### src/rtl/pim_chunk_dispatcher_pkg.sv
// Shared PIM type definitions: widths, unit count, matrix dimension and the
// chunk dispatcher state encoding.
package types;

  localparam int unsigned WIDTH             = 32;
  localparam int unsigned LEN               = 10;
  localparam int unsigned PIM_UNIT_CAPACITY = 2;
  localparam int unsigned NUM_OF_PIM_UNITS  = 4;
  localparam int unsigned DIM               = 16;

  typedef logic [WIDTH-1:0]                    word_t;
  typedef logic [LEN-1:0]                      addr_t;
  typedef logic [$clog2(NUM_OF_PIM_UNITS)-1:0] unit_id_t;

  typedef enum logic [2:0] {
    ST_IDLE,
    ST_FETCH,
    ST_WAIT,
    ST_SEND,
    ST_DONE
  } disp_state_e;

endpackage

### src/rtl/pim_chunk_dispatcher.sv
// Fetches one row of A and one column of B, packs operand pairs into chunks and
// hands them round-robin to the PIM units over a valid/ready channel.
module pim_chunk_dispatcher
  import types::*;
#(
  parameter int unsigned DIM   = types::DIM,
  parameter int unsigned CAP   = types::PIM_UNIT_CAPACITY,
  parameter int unsigned UNITS = types::NUM_OF_PIM_UNITS,
  parameter int unsigned W     = types::WIDTH,
  parameter int unsigned AW    = types::LEN
) (
  input  logic                     clk,
  input  logic                     rst_n,
  input  logic                     start,
  input  logic [AW-1:0]            base_a,
  input  logic [AW-1:0]            base_b,
  input  logic [$clog2(DIM)-1:0]   row_idx,
  input  logic [$clog2(DIM)-1:0]   col_idx,
  output logic                     mem_rd,
  output logic [AW-1:0]            mem_addr,
  input  logic [W-1:0]             mem_rdata,
  output logic                     chunk_valid,
  input  logic                     chunk_ready,
  output logic [$clog2(UNITS)-1:0] chunk_unit,
  output logic [CAP*W-1:0]         chunk_a,
  output logic [CAP*W-1:0]         chunk_b,
  output logic                     chunk_last,
  output logic                     busy,
  output logic                     done
);

  localparam int unsigned NCH = DIM / CAP;
  localparam int unsigned CW  = (NCH > 1) ? $clog2(NCH) : 1;
  localparam int unsigned KW  = $clog2(2 * CAP);
  localparam int unsigned RW  = $clog2(DIM);
  localparam int unsigned UW  = $clog2(UNITS);

  if (DIM % CAP != 0) begin : g_dim_chk
    $error("pim_chunk_dispatcher: DIM must be a multiple of CAP");
  end

  disp_state_e           state_q, state_d;
  logic [CW-1:0]         c_q, c_d;
  logic [KW-1:0]         k_q, k_d;
  logic [UW-1:0]         unit_q, unit_d;
  logic [AW-1:0]         base_a_q, base_a_d, base_b_q, base_b_d;
  logic [RW-1:0]         row_q, row_d, col_q, col_d;
  logic                  pend_q, pend_d;
  logic [KW-1:0]         slot_q, slot_d;
  logic [CAP-1:0][W-1:0] a_q, a_d, b_q, b_d;

  logic                  last_chunk;
  logic [AW-1:0]         elem, a_addr, b_addr;

  assign last_chunk = (c_q == CW'(NCH - 1));

  // Element index within the dot product; reads 0..CAP-1 are A, CAP..2*CAP-1 are B.
  always_comb begin
    elem   = AW'(c_q) * AW'(CAP)
           + ((k_q < KW'(CAP)) ? AW'(k_q) : AW'(k_q - KW'(CAP)));
    a_addr = base_a_q + AW'(row_q) * AW'(DIM) + elem;
    b_addr = base_b_q + elem * AW'(DIM) + AW'(col_q);
  end

  always_comb begin
    state_d  = state_q;
    c_d      = c_q;
    k_d      = k_q;
    unit_d   = unit_q;
    base_a_d = base_a_q;
    base_b_d = base_b_q;
    row_d    = row_q;
    col_d    = col_q;
    pend_d   = 1'b0;
    slot_d   = k_q;
    a_d      = a_q;
    b_d      = b_q;

    case (state_q)
      ST_IDLE: begin
        if (start) begin
          base_a_d = base_a;
          base_b_d = base_b;
          row_d    = row_idx;
          col_d    = col_idx;
          c_d      = '0;
          k_d      = '0;
          unit_d   = '0;
          state_d  = ST_FETCH;
        end
      end
      ST_FETCH: begin
        pend_d = 1'b1;
        if (k_q == KW'(2 * CAP - 1)) begin
          k_d     = '0;
          state_d = ST_WAIT;
        end else begin
          k_d = k_q + 1'b1;
        end
      end
      ST_WAIT: state_d = ST_SEND;
      ST_SEND: begin
        if (chunk_ready) begin
          unit_d = (unit_q == UW'(UNITS - 1)) ? '0 : unit_q + 1'b1;
          if (last_chunk) begin
            state_d = ST_DONE;
          end else begin
            c_d     = c_q + 1'b1;
            state_d = ST_FETCH;
          end
        end
      end
      ST_DONE: state_d = ST_IDLE;
      default: state_d = ST_IDLE;
    endcase

    // Read data lands one cycle after its strobe; slot_q remembers where it goes.
    if (pend_q) begin
      for (int unsigned i = 0; i < CAP; i++) begin
        if (32'(slot_q) == i)       a_d[i] = mem_rdata;
        if (32'(slot_q) == i + CAP) b_d[i] = mem_rdata;
      end
    end
  end

  always_ff @(posedge clk or negedge rst_n) begin
    if (!rst_n) begin
      state_q  <= ST_IDLE;
      c_q      <= '0;
      k_q      <= '0;
      unit_q   <= '0;
      base_a_q <= '0;
      base_b_q <= '0;
      row_q    <= '0;
      col_q    <= '0;
      pend_q   <= 1'b0;
      slot_q   <= '0;
      a_q      <= '0;
      b_q      <= '0;
    end else begin
      state_q  <= state_d;
      c_q      <= c_d;
      k_q      <= k_d;
      unit_q   <= unit_d;
      base_a_q <= base_a_d;
      base_b_q <= base_b_d;
      row_q    <= row_d;
      col_q    <= col_d;
      pend_q   <= pend_d;
      slot_q   <= slot_d;
      a_q      <= a_d;
      b_q      <= b_d;
    end
  end

  assign mem_rd      = (state_q == ST_FETCH);
  assign mem_addr    = (state_q != ST_FETCH) ? '0 : (k_q < KW'(CAP)) ? a_addr : b_addr;
  assign chunk_valid = (state_q == ST_SEND);
  assign chunk_last  = (state_q == ST_SEND) && last_chunk;
  assign chunk_unit  = unit_q;
  assign chunk_a     = a_q;
  assign chunk_b     = b_q;
  assign busy        = (state_q != ST_IDLE);
  assign done        = (state_q == ST_DONE);

endmodule

### config.mk
export PLATFORM = asap7
export DESIGN_NAME = pim_chunk_dispatcher
export DESIGN_NICKNAME = d
export VERILOG_FILES = /design/src/rtl/pim_chunk_dispatcher_pkg.sv /design/src/rtl/pim_chunk_dispatcher.sv
export SDC_FILE = /design/constraint.sdc
export NUM_CORES = 1
export LEC_CHECK = 0
export ABC_AREA = 1
export BUFFER_PORTS_ARGS = -buffer_cell BUFx2_ASAP7_75t_R
export CORE_ASPECT_RATIO = 1.1
export CORE_UTILIZATION = 50
export CORNER = BC
export DETAILED_ROUTE_END_ITERATION = 10
export PLACE_DENSITY = 0.9
export REMOVE_ABC_BUFFERS = 1
export SYNTH_ARGS = -nofsm -noshare
export SYNTH_HDL_FRONTEND = slang
export SYNTH_SLANG_ARGS = --single-unit
### constraint.sdc
# times in ps, capacitances in fF
create_clock -name clk -period 255 [get_ports clk]
set_input_delay 51 -clock clk [delete_from_list [all_inputs] [get_ports clk]]
set_output_delay 51 -clock clk [all_outputs]
set_load 5 [all_outputs]
==> run_results.csv, run 1 <==
group,metric,value,unit
power_and_ir_drop,power_density,44100,mW/mm²
worst_setup_path,crit_family,"flip-flops",
die,num_rows,60,
die,initial_core_util,51.1,%
timing,fin_skew,5.83,ps
place,placedCellCount,1412,
die,die_area,313,µm²
timing,slew_violations,0,
timing,fin_ws,-83.1,ps
timing,hold_violations,2,
worst_setup_path,cp.required,204,ps
cells_and_area,final_cells,1486,
route,drcViolationCount,0,
clock_tree,clk_latency,64,ps
logic_synthesis,synthArstFlopShare,100,%
worst_setup_path,cp.buffers_inverters,2,
cells_and_area,final_util,67.7,%
worst_setup_path,path_cells,"XOR2x1 > NAND2x2 > AOI21x1 > FAx1 > NOR2x1 > AOI21x1 > OAI21x1 > INVx1 > NAND2x1 > NAND2x1 > AOI21x1 > BUFx3",
logic_synthesis,synth_cells,901,
timing,hold-worst-slack,-1.15,ps
route,vias,9131,
worst_setup_path,path_max_fanout,2,
place,dp_hpwl,2000,µm
route,routed_wl,2690,µm
timing,min_period_over_period,133,%
worst_setup_path,endpoint_kind,"primary output",
worst_setup_path,critPathLaunchType,"flop",
route,vias_per_cell,6.14,
grt,grt_use_total,10.4,%
power_and_ir_drop,vdd_ir_drop_max,13.3,mV
logic_synthesis,syn-cell-area,123,µm²
worst_setup_path,critPathSlowestCell,"DFFASRHQNx1",
timing,final.min_clock_period,338,ps
route,wl_per_cell,1.81,µm
cells_and_area,final_common_cell,"BUFx2",
clock_tree,clk_pin_slew,15,ps
grt,grt_pass1_wl,4260,µm
clock_tree,tritoncts,"done",
logic_synthesis,yosysWarnings,1,
cells_and_area,fin_nets,1419,
timing,setup_violations,9,
logic_synthesis,avgSynthCellArea,0.137,µm²
grt,first_global_vias,8708,
worst_setup_path,r2r_slack,41,ps
logic_synthesis,ys.flop_type,"DFFASRHQNx1",
clock_tree,cts-root-buf,"BUFx4",
cells_and_area,area_growth,32.6,%
worst_hold_path,hp-class,"in -> async",
route,antenna_left,0,
place,gp_congestion,0.575,
worst_setup_path,critPathMostFrequentCell,"AOI21x1",
timing,tns,-566,ps
grt,grt_overflow,0,
logic_synthesis,yosysSeqAreaShare,52.0,%
timing,slew_headroom,53.6,%
die,fp.coreArea,241,µm²
job,maxCapViolCount,0,
place,io_buffers,208,
grt,grt_max_degree,52,
run_status,status,"finished with violations",
route,dr.pass1.iters,4,
worst_setup_path,r2r_cells,10,
logic_synthesis,synth_cell_types,31,
worst_setup_path,r2r_start,"state_q[0]",
worst_setup_path,r2r_end,"chunk_unit[1]",
worst_setup_path,worstPathArrival,287,ps
timing,grt_setup_unrepaired,"yes",
clock_tree,clock_path_buffers,2,
run_status,violations,"hold timing, setup timing",
cells_and_area,drive_gt1_share,29.1,%
clock_tree,clkSinkCount,169,
timing,worst-slew-pin-transition,148,ps
die,die_w,17.0,µm
cells_and_area,most-common-layout-cells,"224 x BUFx2, 193 x INVx1, 183 x NOR2x1",
clock_tree,h-tree-depth,4,
worst_setup_path,cpPeakStageDelay,49,ps
timing,fmax,2960,MHz
die,ios,209,
worst_setup_path,path_class,"reg -> out",
cells_and_area,antennaDiodeCount,0,
power_and_ir_drop,p_leak,74.2,nW
die,die_h,18.5,µm
clock_tree,cts_buffers,17,
logic_synthesis,ys_ff_latch,169,
route,drtIter0Drc,188,
[worst max path at each step]
| stage | start | end | slack, ps | cells past startpoint |
|---|---|---|---|---|
| after floorplan | c_q[0] | mem_addr[6] | -28 | 9 |
| after global placement | base_a_q[1] | mem_addr[8] | -15 | 12 |
| after detailed placement | base_a_q[1] | mem_addr[8] | -19 | 12 |
| after CTS | base_a_q[1] | mem_addr[6] | -83 | 10 |
| after global routing | c_q[0] | mem_addr[8] | -95 | 12 |
| final | c_q[0] | mem_addr[8] | -83 | 12 |
[worst register-to-register path, delay by kind of cell (launching register included)]
kind	cells	stage delay (ps)
simple gates	6	84
xor+xnor	1	23
flops	1	45
compound gates	1	20
buf+inv	2	28
[cells in the mapped netlist, drive strengths merged (2+ instances only)]
cell type / number / area [µm²]
AND3: 3 / 0.262
OA21: 5 / 0.510
NAND3: 2 / 0.321
AO21: 172 / 15.0
NOR2: 186 / 16.3
OAI21: 16 / 1.87
OA211: 2 / 0.233
INV: 200 / 8.82
OR2: 5 / 0.467
BUF: 38 / 2.96
AOI21: 26 / 3.03
NAND2: 36 / 3.27
FA: 2 / 0.408
XNOR2: 6 / 0.962
DFFASRHQN: 169 / 64.1
XOR2: 21 / 3.41
AND2: 5 / 0.496
AO22: 2 / 0.262
[state kept, by name (all words and copies together) (netlist names), 3 cells and up]
name	count
c_q	3
base_a_q	10
row_q	4
state_q	3
base_b_q	10
chunk_a	64
col_q	4
chunk_b	64
[cell type report]
type                            instances  area, µm²
Inverter                              200       8.86
Tap cell                              120       3.50
Tie cell                              169       7.39
Timing Repair Buffer                  303       24.2
Clock buffer                           17       3.37
Sequential cell                       169       64.1
Multi-Input combinational cell        493       47.9
Fill cell                            1101       77.9
Clock inverter                         15       4.21
[per-stage QoR]
stage	setup slack (ps)	hold WS (ps)	power, W	instance area (µm²)
after floorplan	-28.1	34.1	0.00514	128
after global placement	-15.0	47.6	0.00605	152
after detailed placement	-18.5	47.6	0.00611	152
after CTS	-83.0	0.0575	0.00717	162
after global routing	-95.2	0.341	0.00743	164
final	-83.1	-1.15	0.00722	164
[where the power goes]
part           internal, W  switching, W  leakage, nW
registers          0.00174      0.000234         19.5
logic              0.00179       0.00250         49.5
clock network     0.000447      0.000515         5.27
total              0.00397       0.00325         74.2
[per-layer routing]
| metal | GRT usage (%) | vias up | routed length [µm] |
|---|---|---|---|
| M2 | 21.7 | 4878 | 809 |
| M3 | 23.4 | 687 | 1440 |
| M5 | 2.34 | 0 | 82 |
| M4 | 3.21 | 123 | 353 |
| M1 | - | 3443 | - |
| M7 | 0 | - | 0 |
| M6 | 0 | 0 | 0 |
[cells by family (layout without fill, tap and decap cells)]
logic type / Yosys count / count (layout) / share of synthesized area (%)
simple gates: 238 / 238 / 17.2
buf+inv: 238 / 535 / 9.56
compound gates: 225 / 225 / 17.2
flops: 169 / 169 / 52.0
xor+xnor: 27 / 27 / 3.55
fa+ha+maj: 3 / 3 / 0.438
other cells: 1 / 169 / 0.0355
[timing repair]
item / in CTS / in global routing
hold buffers: 25 / 3
hold endpoints to repair: 25 / 3
setup endpoints to repair: 11 / 11
setup buffers: 8 / 7
pin swaps: 20 / 24
resized for setup: 23 / 5
Note: power is estimated with default switching activity, not from simulation.
==> run 2: changes to the inputs <==
BUFFER_PORTS_ARGS = -buffer_cell BUFx4_ASAP7_75t_R   (was -buffer_cell BUFx2_ASAP7_75t_R)
PLACE_DENSITY = 0.78   (was 0.9)
==> run_results.csv, run 2 (synthesis gave the netlist of run 1 again) <==
group,metric,value,unit
worst_setup_path,crit_family,"XOR/XNOR gates",
route,wl_per_cell,1.75,µm
cells_and_area,fin_nets,1405,
place,gp_congestion,0.551,
timing,grt_setup_unrepaired,"yes",
clock_tree,cts-root-buf,"BUFx4",
grt,grt_use_total,9.99,%
power_and_ir_drop,p_sw,0.00315,W
timing,slew_violations,0,
die,fp.coreArea,241,µm²
timing,fmax,3010,MHz
worst_setup_path,cpPeakStageDelay,47,ps
worst_setup_path,critPathSlowestCell,"DFFASRHQNx1",
cells_and_area,multi_input_area,47.8,µm²
worst_setup_path,critPathLaunchType,"flop",
power_and_ir_drop,power_density,44300,mW/mm²
cells_and_area,area_growth,36.4,%
timing,fin_ws,-77.2,ps
power_and_ir_drop,p_sw_share,42.3,%
clock_tree,tritoncts,"done",
worst_setup_path,path_class,"reg -> out",
job,maxCapViolCount,0,
cells_and_area,drive_gt1_share,28.2,%
power_and_ir_drop,p_clk_share,12.2,%
power_and_ir_drop,internal_power,0.00430,W
power_and_ir_drop,seq_power_share,26.4,%
die,ios,209,
run_status,violations,"setup timing",
worst_setup_path,worstPathArrival,281,ps
clock_tree,clk_latency,64,ps
cells_and_area,fill_cells,1277,
route,vias,8825,
worst_setup_path,cp.required,204,ps
timing,min_period_over_period,130,%
route,wl_m4,279,µm
timing,setup_violations,10,
cells_and_area,area.sequential,64.1,µm²
power_and_ir_drop,p_leak,79.8,nW
timing,hold_violations,0,
cells_and_area,most-common-layout-cells,"198 x BUFx4, 192 x INVx1, 185 x NOR2x1",
grt,grt_max_degree,53,
route,dr.pass1.iters,3,
grt,first_global_vias,8029,
timing,fin_skew,5.40,ps
worst_setup_path,endpoint_kind,"primary output",
route,vias_per_cell,6.00,
die,die_h,18.5,µm
power_and_ir_drop,vdd_ir_drop_max,13.5,mV
timing,slew_headroom,63.1,%
place,dp_hpwl,1960,µm
die,num_rows,60,
route,drtIter0Drc,241,
grt,grt_overflow,0,
cells_and_area,final_util,69.6,%
clock_tree,clk_pin_slew,16,ps
clock_tree,clock_path_buffers,2,
die,initial_core_util,51.1,%
route,antenna_left,0,
grt,grt_pass1_wl,4030,µm
worst_setup_path,path_max_fanout,2,
worst_setup_path,cp.buffers_inverters,1,
route,wl_m3,1320,µm
power_and_ir_drop,p_comb_share,61.4,%
worst_setup_path,path_cells,"XOR2x1 > NAND2x2 > AOI21x1 > FAx1 > NOR2x1 > AOI21x1 > XNOR2x2 > NAND2x1 > AOI21x1 > BUFx6f",
route,routed_wl,2570,µm
run_status,status,"finished with violations",
clock_tree,cts_buffers,17,
die,die_w,17.0,µm
timing,worst-slew-pin-transition,118,ps
worst_setup_path,critPathMostFrequentCell,"AOI21x1",
place,io_buffers,208,
worst_hold_path,hp-class,"in -> reg",
timing,final.min_clock_period,332,ps
clock_tree,clkSinkCount,169,
route,drcViolationCount,0,
clock_tree,h-tree-depth,4,
power_and_ir_drop,finalPower,0.00745,W
cells_and_area,antennaDiodeCount,0,
route,wl_m2,883,µm
cells_and_area,final_common_cell,"BUFx4",
die,die_area,313,µm²
run 2: layer usage:
| layer | global-route usage (%) | vias up | part of all wire [%] |
|---|---|---|---|
| M1 | - | 3416 | - |
| M2 | 22.5 | 4765 | 34 |
| M3 | 20.9 | 522 | 51 |
| M4 | 2.97 | 122 | 11 |
| M5 | 2.61 | 0 | 3.5 |
| M6 | 0 | 0 | 0 |
| M7 | 0 | - | 0 |
run 2: power by group through the flow:
| stage | Sequential [W] | Combinational (W) | Clock (W) |
|---|---|---|---|
| after floorplan | 0.00203 | 0.00311 | 0 |
| after global placement | 0.00199 | 0.00439 | 0 |
| after detailed placement | 0.00200 | 0.00441 | 0 |
| after CTS | 0.00197 | 0.00454 | 0.000917 |
| after global routing | 0.00199 | 0.00475 | 0.000945 |
| final | 0.00196 | 0.00458 | 0.000909 |
run 2: through the flow:
step,std cells,hold slack (ps),setup TNS (ps),setup slack (ps),cell area (µm²)
final,1472,3.30,-518,-77.2,168
after global routing,1472,0.751,-609,-86.0,168
after CTS,1455,1.99,-539,-80.0,167
after detailed placement,1416,47.5,-62.7,-20.6,158
after global placement,1416,47.6,-49.2,-17.4,158
after floorplan,1031,34.1,-2157,-28.1,128
run 2: worst paths after layout:
path	cells after the start	end	slack (ps)	startpoint
min reg2reg	1	slot_q[1]	48	k_q[1]
max reg2reg	9	c_q[1]	43	c_q[0]
min	2	base_a_q[7]	3	base_a[7]
min in group asynchronous	2	chunk_b[7]	5	rst_n
max in group asynchronous	3	base_b_q[1]	146	rst_n
max	10	mem_addr[6]	-77	c_q[0]
run 2: timing repair:
| action | CTS | global route |
|---|---|---|
| hold buffers | 1 | 6 |
| hold endpoints to repair | 4 | 6 |
| setup buffers | 7 | 11 |
| resized for setup | 25 | 7 |
| setup endpoints to repair | 10 | 11 |
| pin swaps | 25 | 20 |
run 2: layout make-up:
class | instances | area share, %
Clock inverter | 14 | 2.17
Multi-Input combinational cell | 493 | 28.4
Tie cell | 169 | 4.40
Inverter | 200 | 5.29
Clock buffer | 18 | 2.14
Tap cell | 120 | 2.08
Sequential cell | 169 | 38.1
Timing Repair Buffer | 289 | 17.4
==> run 3: changes to the inputs <==
CORE_UTILIZATION = 43   (was 50)
CTS_BUF_LIST = BUFx2_ASAP7_75t_R BUFx4_ASAP7_75t_R BUFx8_ASAP7_75t_R   (was default)
MAX_ROUTING_LAYER = M5   (was default)
PLACE_DENSITY = 0.69   (was 0.78)
==> run_results.csv, run 3 (synthesis gave the netlist of run 1 again) <==
group,metric,value,unit
run_status,status,"finished with violations",
run_status,violations,"setup timing",
power_and_ir_drop,p_clk_share,10.1,%
worst_setup_path,critPathLaunchType,"flop",
cells_and_area,postLayoutCellArea,165,µm²
route,antenna_left,0,
timing,grt_setup_unrepaired,"yes",
route,routed_wl,2570,µm
place,placedCellCount,1431,
route,drtIter0Drc,172,
cells_and_area,drive_gt1_share,27.7,%
die,num_rows,65,
grt,grt_max_degree,64,
clock_tree,clkSinkCount,169,
power_and_ir_drop,internal_power,0.00422,W
route,drcViolationCount,0,
cells_and_area,area_growth,34.2,%
power_and_ir_drop,p_comb_share,62.8,%
timing,setup_violations,9,
timing,fin_skew,4.38,ps
power_and_ir_drop,p_sw,0.00306,W
worst_setup_path,endpoint_kind,"primary output",
power_and_ir_drop,power_density,44000,mW/mm²
timing,hold_violations,0,
cells_and_area,final_common_cell,"BUFx4",
power_and_ir_drop,vdd_ir_drop_max,13.7,mV
cells_and_area,final_cells,1472,
grt,first_global_vias,8242,
worst_setup_path,path_max_fanout,2,
worst_setup_path,path_class,"reg -> out",
place,io_buffers,208,
clock_tree,clock_path_buffers,2,
clock_tree,cts-root-buf,"BUFx4",
timing,fmax,3040,MHz
timing,slew_headroom,57.9,%
clock_tree,clk_pin_slew,14,ps
job,maxCapViolCount,0,
timing,hold-worst-slack,7.09,ps
cells_and_area,most-common-layout-cells,"198 x BUFx4, 192 x INVx1, 183 x NOR2x1",
die,die_area,358,µm²
route,vias,8840,
clock_tree,cts_buffers,17,
clock_tree,ctsHoldBuffers,0,
route,wl_m3,1230,µm
power_and_ir_drop,seq_power_share,27.1,%
worst_setup_path,cp.required,204,ps
place,dp_hpwl,2000,µm
route,wl_per_cell,1.75,µm
grt,grt_pass1_wl,4080,µm
die,die_w,18.1,µm
cells_and_area,fin_nets,1397,
worst_setup_path,worstPathArrival,278,ps
route,dr.pass1.iters,4,
power_and_ir_drop,p_sw_share,42.1,%
clock_tree,clk_latency,60,ps
route,wl_m4,277,µm
die,fp.coreArea,282,µm²
route,vias_per_cell,6.01,
die,ios,209,
die,die_h,19.8,µm
grt,grt_use_total,11.5,%
cells_and_area,antennaDiodeCount,0,
die,initial_core_util,43.6,%
place,placed_cell_area,159,µm²
timing,worst-slew-pin-transition,135,ps
timing,fin_ws,-73.8,ps
place,gp_congestion,0.580,
power_and_ir_drop,p_leak,78.6,nW
worst_hold_path,hp-class,"in -> async",
timing,min_period_over_period,129,%
grt,grt_overflow,0,
timing,tns,-480,ps
timing,final.min_clock_period,329,ps
route,wl_m2,976,µm
clock_tree,h-tree-depth,4,
timing,slew_violations,0,
clock_tree,tritoncts,"done",
run 3: changes by cell type in the layout (fill, tap and decap cells not counted), sizes merged:
| cell | delta |
|---|---|
| BUF | -6 |
| CKINVDC | -9 |
| INV | +5 |
run 3: power by group through the flow:
| stage | registers (W) | logic (W) | clock network (W) |
|---|---|---|---|
| 3_5_place_dp | 0.00200 | 0.00445 | 0 |
| 5_1_grt | 0.00199 | 0.00476 | 0.000774 |
| 6_report | 0.00197 | 0.00457 | 0.000735 |
| 4_1_cts | 0.00197 | 0.00454 | 0.000746 |
| 2_1_floorplan | 0.00203 | 0.00311 | 0 |
| 3_3_place_gp | 0.00199 | 0.00443 | 0 |
run 3: through the flow:
| stage | worst slack [ps] | utilization [%] | power (W) |
|---|---|---|---|
| after floorplan | -28.1 | - | 0.00514 |
| after CTS | -80.2 | 58.2 | 0.00727 |
| after detailed placement | -27.5 | 56.3 | 0.00645 |
| after global routing | -86.6 | 58.6 | 0.00753 |
| final | -73.8 | 58.6 | 0.00728 |
| after global placement | -24.5 | 56.3 | 0.00642 |
run 3: final timing paths:
path,slack [ps],startpoint,depth (start not counted),to
worst max-delay path,-74,c_q[0],12,mem_addr[8]
worst min-delay path,7,rst_n,1,chunk_a[6]
worst max register to register,47,state_q[0],10,chunk_unit[1]
worst min register to register,48,chunk_b[20],2,chunk_b[20]
max in group asynchronous,162,rst_n,2,chunk_b[29]
min in group clk,7,base_b[6],2,base_b_q[6]
run 3: final cells by class:
class,instances,area (µm²)
clock buffers,20,3.43
repair buffers,281,28.9
flip-flops and latches,169,64.1
clock inverters,10,1.02
well taps,130,3.79
fillers,1578,117
inverters,200,8.91
multi-input cells,493,47.9
tie cells,169,7.39
run 3: worst max-delay path, stage by stage (launching register included):
cell and delay, ps:
DFFASRHQNx1 47, BUFx3 19, OR2x6 19, AOI21x1 14, FAx1 21, NOR2x1 15, AOI21x1 12, OAI21x1 14
INVx1 8, NAND2x1 11, NAND2x1 8, AOI21x1 11, BUFx6f 17
run 3: repair_timing:
action | CTS | global route
pin swaps | 22 | 18
setup buffers | 6 | 6
setup endpoints to repair | 11 | 11
resized for setup | 23 | 16
hold endpoints to repair | 0 | 0
run 3: metal layers:
layer	GRT usage, %	vias up	share of wire (%)
M1	-	3396	-
M2	21.4	4816	38
M3	17.4	523	48
M4	2.63	105	11
M5	2.26	0	3.2
M6	-	0	0
M7	-	-	0
